<file path="src/rtl/fall_pkg.sv">
// Shared types and constants for the accelerometer fall detector.
// Latency: n/a (declarations only).
// Backpressure: n/a.
package fall_pkg;

  // Detection sequence: wait for free fall, wait for impact, settle, check tilt.
  typedef enum logic [1:0] {
    IDLE   = 2'd0,
    IMPACT = 2'd1,
    HOLD   = 2'd2,
    CHECK  = 2'd3
  } fall_state_t;

  // Bit positions inside the stage progress vector.
  localparam int STG_FF     = 0;
  localparam int STG_IMPACT = 1;
  localparam int STG_CONF   = 2;

  // Reset-time threshold suggestions for the controller (raw sensor LSBs).
  localparam int unsigned DEF_THR_FF   = 32'd10000;
  localparam int unsigned DEF_THR_SVM  = 32'd580000000;
  localparam int unsigned DEF_THR_TILT = 32'd10000;

endpackage

</file>
<file path="src/rtl/fall_svm.sv">
// Registers one 3-axis sample: az, |ax|, |ay| and squared magnitude ax^2+ay^2+az^2.
// Latency: 1 clk from load to registered outputs.
// Backpressure: none; every load strobe overwrites the held sample.
//
// Ports: clk/reset (sync, active-low); load captures ax/ay/az;
//        az_q signed az, abs_ax/abs_ay DW+1-bit magnitudes, svm 2*DW-bit sum of squares.
module fall_svm #(
  parameter int DW = 16
) (
  input  logic                 clk,
  input  logic                 reset,
  input  logic                 load,
  input  logic signed [DW-1:0] ax,
  input  logic signed [DW-1:0] ay,
  input  logic signed [DW-1:0] az,
  output logic signed [DW-1:0] az_q,
  output logic [DW:0]          abs_ax,
  output logic [DW:0]          abs_ay,
  output logic [2*DW-1:0]      svm
);

  localparam int PW = 2 * DW;

  // One extra bit so that |-2^(DW-1)| = 2^(DW-1) is representable.
  function automatic logic [DW:0] mag(input logic signed [DW-1:0] v);
    logic signed [DW:0] e;
    e = {v[DW-1], v};
    return e[DW] ? $unsigned(-e) : $unsigned(e);
  endfunction

  logic signed [PW-1:0] ax_w, ay_w, az_w;
  logic signed [PW-1:0] sq_x, sq_y, sq_z;
  logic [PW-1:0]        svm_d;

  assign ax_w = PW'(ax);
  assign ay_w = PW'(ay);
  assign az_w = PW'(az);

  // Each square is at most 2^(2*DW-2), so three of them fit in 2*DW unsigned bits.
  assign sq_x  = ax_w * ax_w;
  assign sq_y  = ay_w * ay_w;
  assign sq_z  = az_w * az_w;
  assign svm_d = $unsigned(sq_x) + $unsigned(sq_y) + $unsigned(sq_z);

  always_ff @(posedge clk) begin
    if (!reset) begin
      az_q   <= '0;
      abs_ax <= '0;
      abs_ay <= '0;
      svm    <= '0;
    end else if (load) begin
      az_q   <= az;
      abs_ax <= mag(ax);
      abs_ay <= mag(ay);
      svm    <= svm_d;
    end
  end

endmodule

</file>
<file path="src/rtl/fall_detect_fsm.sv">
// Fall detector: free-fall -> impact -> settle -> tilt check, latched alarm, fall counter.
// Latency: tick at cycle T -> sample registered at T+1 edge -> FSM/outputs updated at T+2 edge.
// Backpressure: none; samples arriving on ticks are consumed unconditionally.
//
// Ports: clk, reset (sync, active-low), enable, ext_tick, ax/ay/az signed samples,
//        thr_ff (signed), thr_svm (unsigned 2*DW), thr_tilt (unsigned), alarm_ack;
//        stage progress flags, alarm, fall_cnt (saturating), busy (state != IDLE).
module fall_detect_fsm
  import fall_pkg::*;
#(
  parameter int DW           = 16,
  parameter int SAMPLE_DIV   = 1048576,
  parameter int USE_EXT_TICK = 0,
  parameter int FF_MIN       = 2,
  parameter int IMPACT_WIN   = 8,
  parameter int HOLD_TICKS   = 94,
  parameter int CW           = 8
) (
  input  logic                 clk,
  input  logic                 reset,
  input  logic                 enable,
  input  logic                 ext_tick,
  input  logic signed [DW-1:0] ax,
  input  logic signed [DW-1:0] ay,
  input  logic signed [DW-1:0] az,
  input  logic signed [DW-1:0] thr_ff,
  input  logic [2*DW-1:0]      thr_svm,
  input  logic [DW-1:0]        thr_tilt,
  input  logic                 alarm_ack,
  output logic [2:0]           stage,
  output logic                 alarm,
  output logic [CW-1:0]        fall_cnt,
  output logic                 busy
);

  localparam int DIV_W = $clog2(SAMPLE_DIV);
  localparam int FFW   = $clog2(FF_MIN + 1);
  localparam int WINW  = $clog2(IMPACT_WIN + 1);
  localparam int HW    = $clog2(HOLD_TICKS + 1);

  // ---------------------------------------------------------------- sample tick
  logic [DIV_W-1:0] div_cnt;
  logic             div_term;
  logic             tick;
  logic             eval_q;

  assign div_term = (div_cnt == DIV_W'(SAMPLE_DIV - 1));

  // Divider is parked at 0 while disabled so re-enable starts a full period.
  always_ff @(posedge clk) begin
    if (!reset || !enable || div_term) begin
      div_cnt <= '0;
    end else begin
      div_cnt <= div_cnt + DIV_W'(1);
    end
  end

  assign tick = enable & ((USE_EXT_TICK != 0) ? ext_tick : div_term);

  // Decisions run one cycle after the tick, once the sample registers are loaded.
  always_ff @(posedge clk) begin
    if (!reset) begin
      eval_q <= 1'b0;
    end else begin
      eval_q <= tick;
    end
  end

  // ---------------------------------------------------------------- sample path
  logic signed [DW-1:0] az_q;
  logic [DW:0]          abs_ax, abs_ay;
  logic [2*DW-1:0]      svm_q;

  fall_svm #(.DW(DW)) u_svm (
    .clk    (clk),
    .reset  (reset),
    .load   (tick),
    .ax     (ax),
    .ay     (ay),
    .az     (az),
    .az_q   (az_q),
    .abs_ax (abs_ax),
    .abs_ay (abs_ay),
    .svm    (svm_q)
  );

  // ---------------------------------------------------------------- FSM state
  fall_state_t   state, state_nxt;
  logic [FFW-1:0]  ff_cnt, ff_nxt;
  logic [WINW-1:0] win_cnt, win_nxt;
  logic [HW-1:0]   hold_cnt, hold_nxt;
  logic [2:0]      stage_q, stage_nxt;
  logic            alarm_q, alarm_nxt;
  logic [CW-1:0]   cnt_q, cnt_nxt;
  logic            confirm;
  logic            az_ff;
  logic            tilted;

  // 0 < az < thr_ff, all signed.
  assign az_ff  = !az_q[DW-1] && (az_q != '0) && (az_q < thr_ff);
  assign tilted = (abs_ax > {1'b0, thr_tilt}) || (abs_ay > {1'b0, thr_tilt});

  always_ff @(posedge clk) begin
    if (!reset) begin
      state    <= IDLE;
      ff_cnt   <= '0;
      win_cnt  <= '0;
      hold_cnt <= '0;
      stage_q  <= '0;
      alarm_q  <= 1'b0;
      cnt_q    <= '0;
    end else begin
      state    <= state_nxt;
      ff_cnt   <= ff_nxt;
      win_cnt  <= win_nxt;
      hold_cnt <= hold_nxt;
      stage_q  <= stage_nxt;
      alarm_q  <= alarm_nxt;
      cnt_q    <= cnt_nxt;
    end
  end

  always_comb begin
    state_nxt = state;
    ff_nxt    = ff_cnt;
    win_nxt   = win_cnt;
    hold_nxt  = hold_cnt;
    stage_nxt = stage_q;
    confirm   = 1'b0;

    if (!enable) begin
      state_nxt = IDLE;
      ff_nxt    = '0;
      win_nxt   = '0;
      hold_nxt  = '0;
      stage_nxt = '0;
    end else if (eval_q) begin
      unique case (state)
        IDLE: begin
          if (az_ff) begin
            ff_nxt = ff_cnt + FFW'(1);
            if (ff_nxt == FFW'(FF_MIN)) begin
              state_nxt         = IMPACT;
              ff_nxt            = '0;
              win_nxt           = '0;
              stage_nxt         = '0;
              stage_nxt[STG_FF] = 1'b1;
            end
          end else begin
            ff_nxt = '0;
          end
        end
        IMPACT: begin
          if (svm_q > thr_svm) begin
            state_nxt             = HOLD;
            win_nxt               = '0;
            hold_nxt              = '0;
            stage_nxt[STG_IMPACT] = 1'b1;
          end else begin
            win_nxt = win_cnt + WINW'(1);
            if (win_nxt == WINW'(IMPACT_WIN)) begin
              state_nxt = IDLE;
              win_nxt   = '0;
              stage_nxt = '0;
            end
          end
        end
        HOLD: begin
          hold_nxt = hold_cnt + HW'(1);
          if (hold_nxt == HW'(HOLD_TICKS)) begin
            state_nxt = CHECK;
            hold_nxt  = '0;
          end
        end
        CHECK: begin
          state_nxt = IDLE;
          if (tilted) begin
            stage_nxt[STG_CONF] = 1'b1;
            confirm             = 1'b1;
          end else begin
            stage_nxt = '0;
          end
        end
        default: begin
          state_nxt = IDLE;
          stage_nxt = '0;
        end
      endcase
    end

    // A confirm in the same cycle as an ack wins, so the new fall is not lost.
    alarm_nxt = confirm | (alarm_q & ~alarm_ack);
    cnt_nxt   = (confirm && (cnt_q != {CW{1'b1}})) ? cnt_q + CW'(1) : cnt_q;
  end

  always_comb begin
    stage    = stage_q;
    alarm    = alarm_q;
    fall_cnt = cnt_q;
    busy     = (state != IDLE);
  end

endmodule

</file>
<file path="config.mk">
export PLATFORM = asap7
export DESIGN_NAME = fall_detect_fsm
export DESIGN_NICKNAME = d
export VERILOG_FILES = /design/src/rtl/fall_pkg.sv /design/src/rtl/fall_svm.sv /design/src/rtl/fall_detect_fsm.sv
export SDC_FILE = /design/constraint.sdc
export NUM_CORES = 2
export LEC_CHECK = 0
export ABC_AREA = 1
export BUFFER_PORTS_ARGS = -buffer_cell BUFx4_ASAP7_75t_R
export CAP_MARGIN = 10
export CORE_UTILIZATION = 40
export CORNER = TC
export CTS_BUF_LIST = BUFx4_ASAP7_75t_R
export DETAILED_ROUTE_END_ITERATION = 16
export PLACE_DENSITY = 0.55
export SLEW_MARGIN = 20
export SYNTH_ARGS = -nofsm -noshare
export SYNTH_HDL_FRONTEND = slang
export SYNTH_SLANG_ARGS = --single-unit
</file>
<file path="constraint.sdc">
# times in ps, capacitances in fF
create_clock -name clk -period 2600 [get_ports clk]
set_clock_uncertainty 10 [all_clocks]
set_input_delay 260 -clock clk [delete_from_list [all_inputs] [get_ports clk]]
set_output_delay 260 -clock clk [all_outputs]
set_load 1 [all_outputs]
</file>
==> impl_metrics.yaml <==
run_status:
  status: "completed"
synthesis:
  yosysMostFrequentCell: "INVx1"
  yosys_register_bits: 128
  synth_top_cell_by_area: "FAx1"
  synthesis.area_um2: 479
  synth_area_leaders: "FAx1, XOR2x2, INVx1, DFFHQNx1, AND2x2"
  synthFlopType: "DFFHQNx1"
  yosys.area_share.xor_xnor: 0.194
  yosysWarnings: 1
  yosys.area_share.simple: 0.183
  synth_top_area_share: 0.244
  seq_area_frac_synth: 0.0779
  netlist_instances: 4325
  syn_nets: 5014
  syn_avg_cell_area_um2: 0.111
  synth_commonest_cells: "INVx1, FAx1, XOR2x2"
  synth_comb_area_leader: "adder cells"
  ys_types: 45
  synth_async_sr_flop_share: 0
  synth_compound_gate_area_share: 0.150
  synth-adder-area-share: 0.254
die:
  dieArea_mm2: 0.00134
  io_pins: 130
  dieWidth_um: 36.6
  start_util: 0.404
  die_h_um: 36.6
  core_area_mm2: 0.00119
  rows: 127
timing:
  timing.setup.tns_ps: 0
  drv_slew: 0
  finalCritPeriodShare: 0.510
  slew-limit-headroom: 0.271
  hold_violations: 0
  final-setup-viol-count: 0
  whs_ps: 42.4
  worst_slew_pin_slew_ps: 233
  clock.fmax_mhz: 754
  fin_crit_ps: 1326
  grt_setup_unrepaired: "no"
setup_path:
  crit_type: "input port to flop"
  worstPathRequired_ps: 2660
  startpoint_type: "input port"
  crit_arrival_ps: 1386
  end_kind: "flop"
  cp_max_fo: 32
global_route:
  grtUsageTotal: 0.101
  grt_start_max_net_pins: 46
  grt_pass1_vias: 31332
  grt_pass1_wl_um: 17000
  grt-ovfl-total: 0
routing:
  viasPerCell: 6.87
  drcViolationCount: 0
  vias: 31855
  dr.pass1.iters: 7
  drt_first_iter_violations: 838
  postRouteAntennaNets: 0
  wirelength_um: 11000
  wl_per_cell_um: 2.38
placed_design:
  port-buffer-count: 128
  dpl.hpwl_um: 9560
  dpl.cell_count: 4606
  gp_congestion: 0.610
clocking:
  h-tree-depth: 4
  clockBufferDepth: 2
  cts_root_buf: "BUFx4"
  clk_pin_slew_ps: 25
  ctsHoldBuffers: 0
  ctsResizeCount: 0
  cts_sinks: 128
  clk_latency_ps: 88
  cts_tree: "done"
  cts_made_buffers: 17
  post-cts-setup-buffers: 0
layout:
  nNetsFinal: 4996
  antenna_cells: 0
  multi_input_comb_area_um2: 374
  register_area_um2: 37.3
  syn_to_final_growth_pct: 2.51
  drive_above_1_share: 0.295
  layout.cells.non_filler: 4638
  num-fill-cells: 6495
flow_run:
  drv_cap: 0
min_path:
  worst_hold_path_type: "flop to flop"
## cells by family (layout without fill, tap and decap cells)
kind of cell,count (synthesis),in the layout
adder cells (fa/ha/maj),609,609
flip-flops,128,128
XOR/XNOR,580,580
AO/OA/AOI/OAI,642,642
buffers and inverters,1388,1383
AND/OR/NAND/NOR,978,978
## registers in the layout, indices dropped and copies added, names as in the netlist, 4 cells and up
register	flops
u_svm.svm	32
div_cnt	20
u_svm.abs_ax	16
u_svm.abs_ay	16
u_svm.az_q	16
fall_cnt	8
hold_cnt	7
win_cnt	4
## final timing paths
path                            cells past startpoint        endpoint       start  slack, ps
worst min-delay path                                1        stage[2]    stage[2]         42
worst max register to register                     17  u_svm.az_q[12]  div_cnt[0]       1993
worst min register to register                      1        stage[2]    stage[2]         42
worst max-delay path                               27   u_svm.svm[31]       ay[0]       1274
## worst max-delay path, cell delays in order
cell and delay, ps:
BUFx4 37, AND3x1 86, INVx1 78, OA211x2 57, XOR2x2 37, FAx1 65, FAx1 78, FAx1 51
INVx1 19, FAx1 64, INVx1 28, FAx1 47, INVx1 20, FAx1 42, INVx1 24, FAx1 44
INVx1 19, FAx1 69, XOR2x2 44, AO21x1 28, AO21x1 24, AO221x1 31, AOI21x1 22, OAI21x1 18
INVx1 14, AOI21x1 12, AOI21x1 16
## cells in the final DEF, fill, tap and decap left out, drive strengths merged, types with 76 or more instances in the layout
cell type and n:
AO21 188, DFFHQN 128, AND2 376, INV 1228, AOI21 102, AO32 107, XOR2 520, AND3 76
NOR2 244, NAND2 216, FA 572, BUF 155
## through the flow
| step | setup slack [ps] | utilization | instance area [um2] |
|---|---|---|---|
| 6_report | 1274 | 0.414 | 491 |
| 5_1_grt | 1243 | 0.414 | 491 |
| 4_1_cts | 1298 | 0.414 | 491 |
| 3_5_place_dp | 1196 | 0.412 | 488 |
| 3_3_place_gp | 1195 | 0.412 | 488 |
| 2_1_floorplan | 1326 | - | 479 |
## area by class of cell
| cell class | instances | area share |
|---|---|---|
| repair buffers | 135 | 0.0279 |
| flip-flops and latches | 128 | 0.0760 |
| inverters | 1216 | 0.109 |
| multi-input cells | 2809 | 0.763 |
| clock buffers | 20 | 0.00416 |
| well taps | 318 | 0.0189 |
| clock inverters | 12 | 0.00178 |
## layer usage
metal / vias to the layer above / GRT usage / wire length (um)
M1: 11603 / - / -
M5: 4 / 0.0203 / 262
M2: 18874 / 0.222 / 4050
M7: - / 0 / 6
M4: 136 / 0.0217 / 788
M6: 2 / 0.00165 / 20
M3: 1236 / 0.224 / 5910
Power is not shown: default switching activity piles up to over one toggle a cycle in this logic, so the estimate is an artifact.
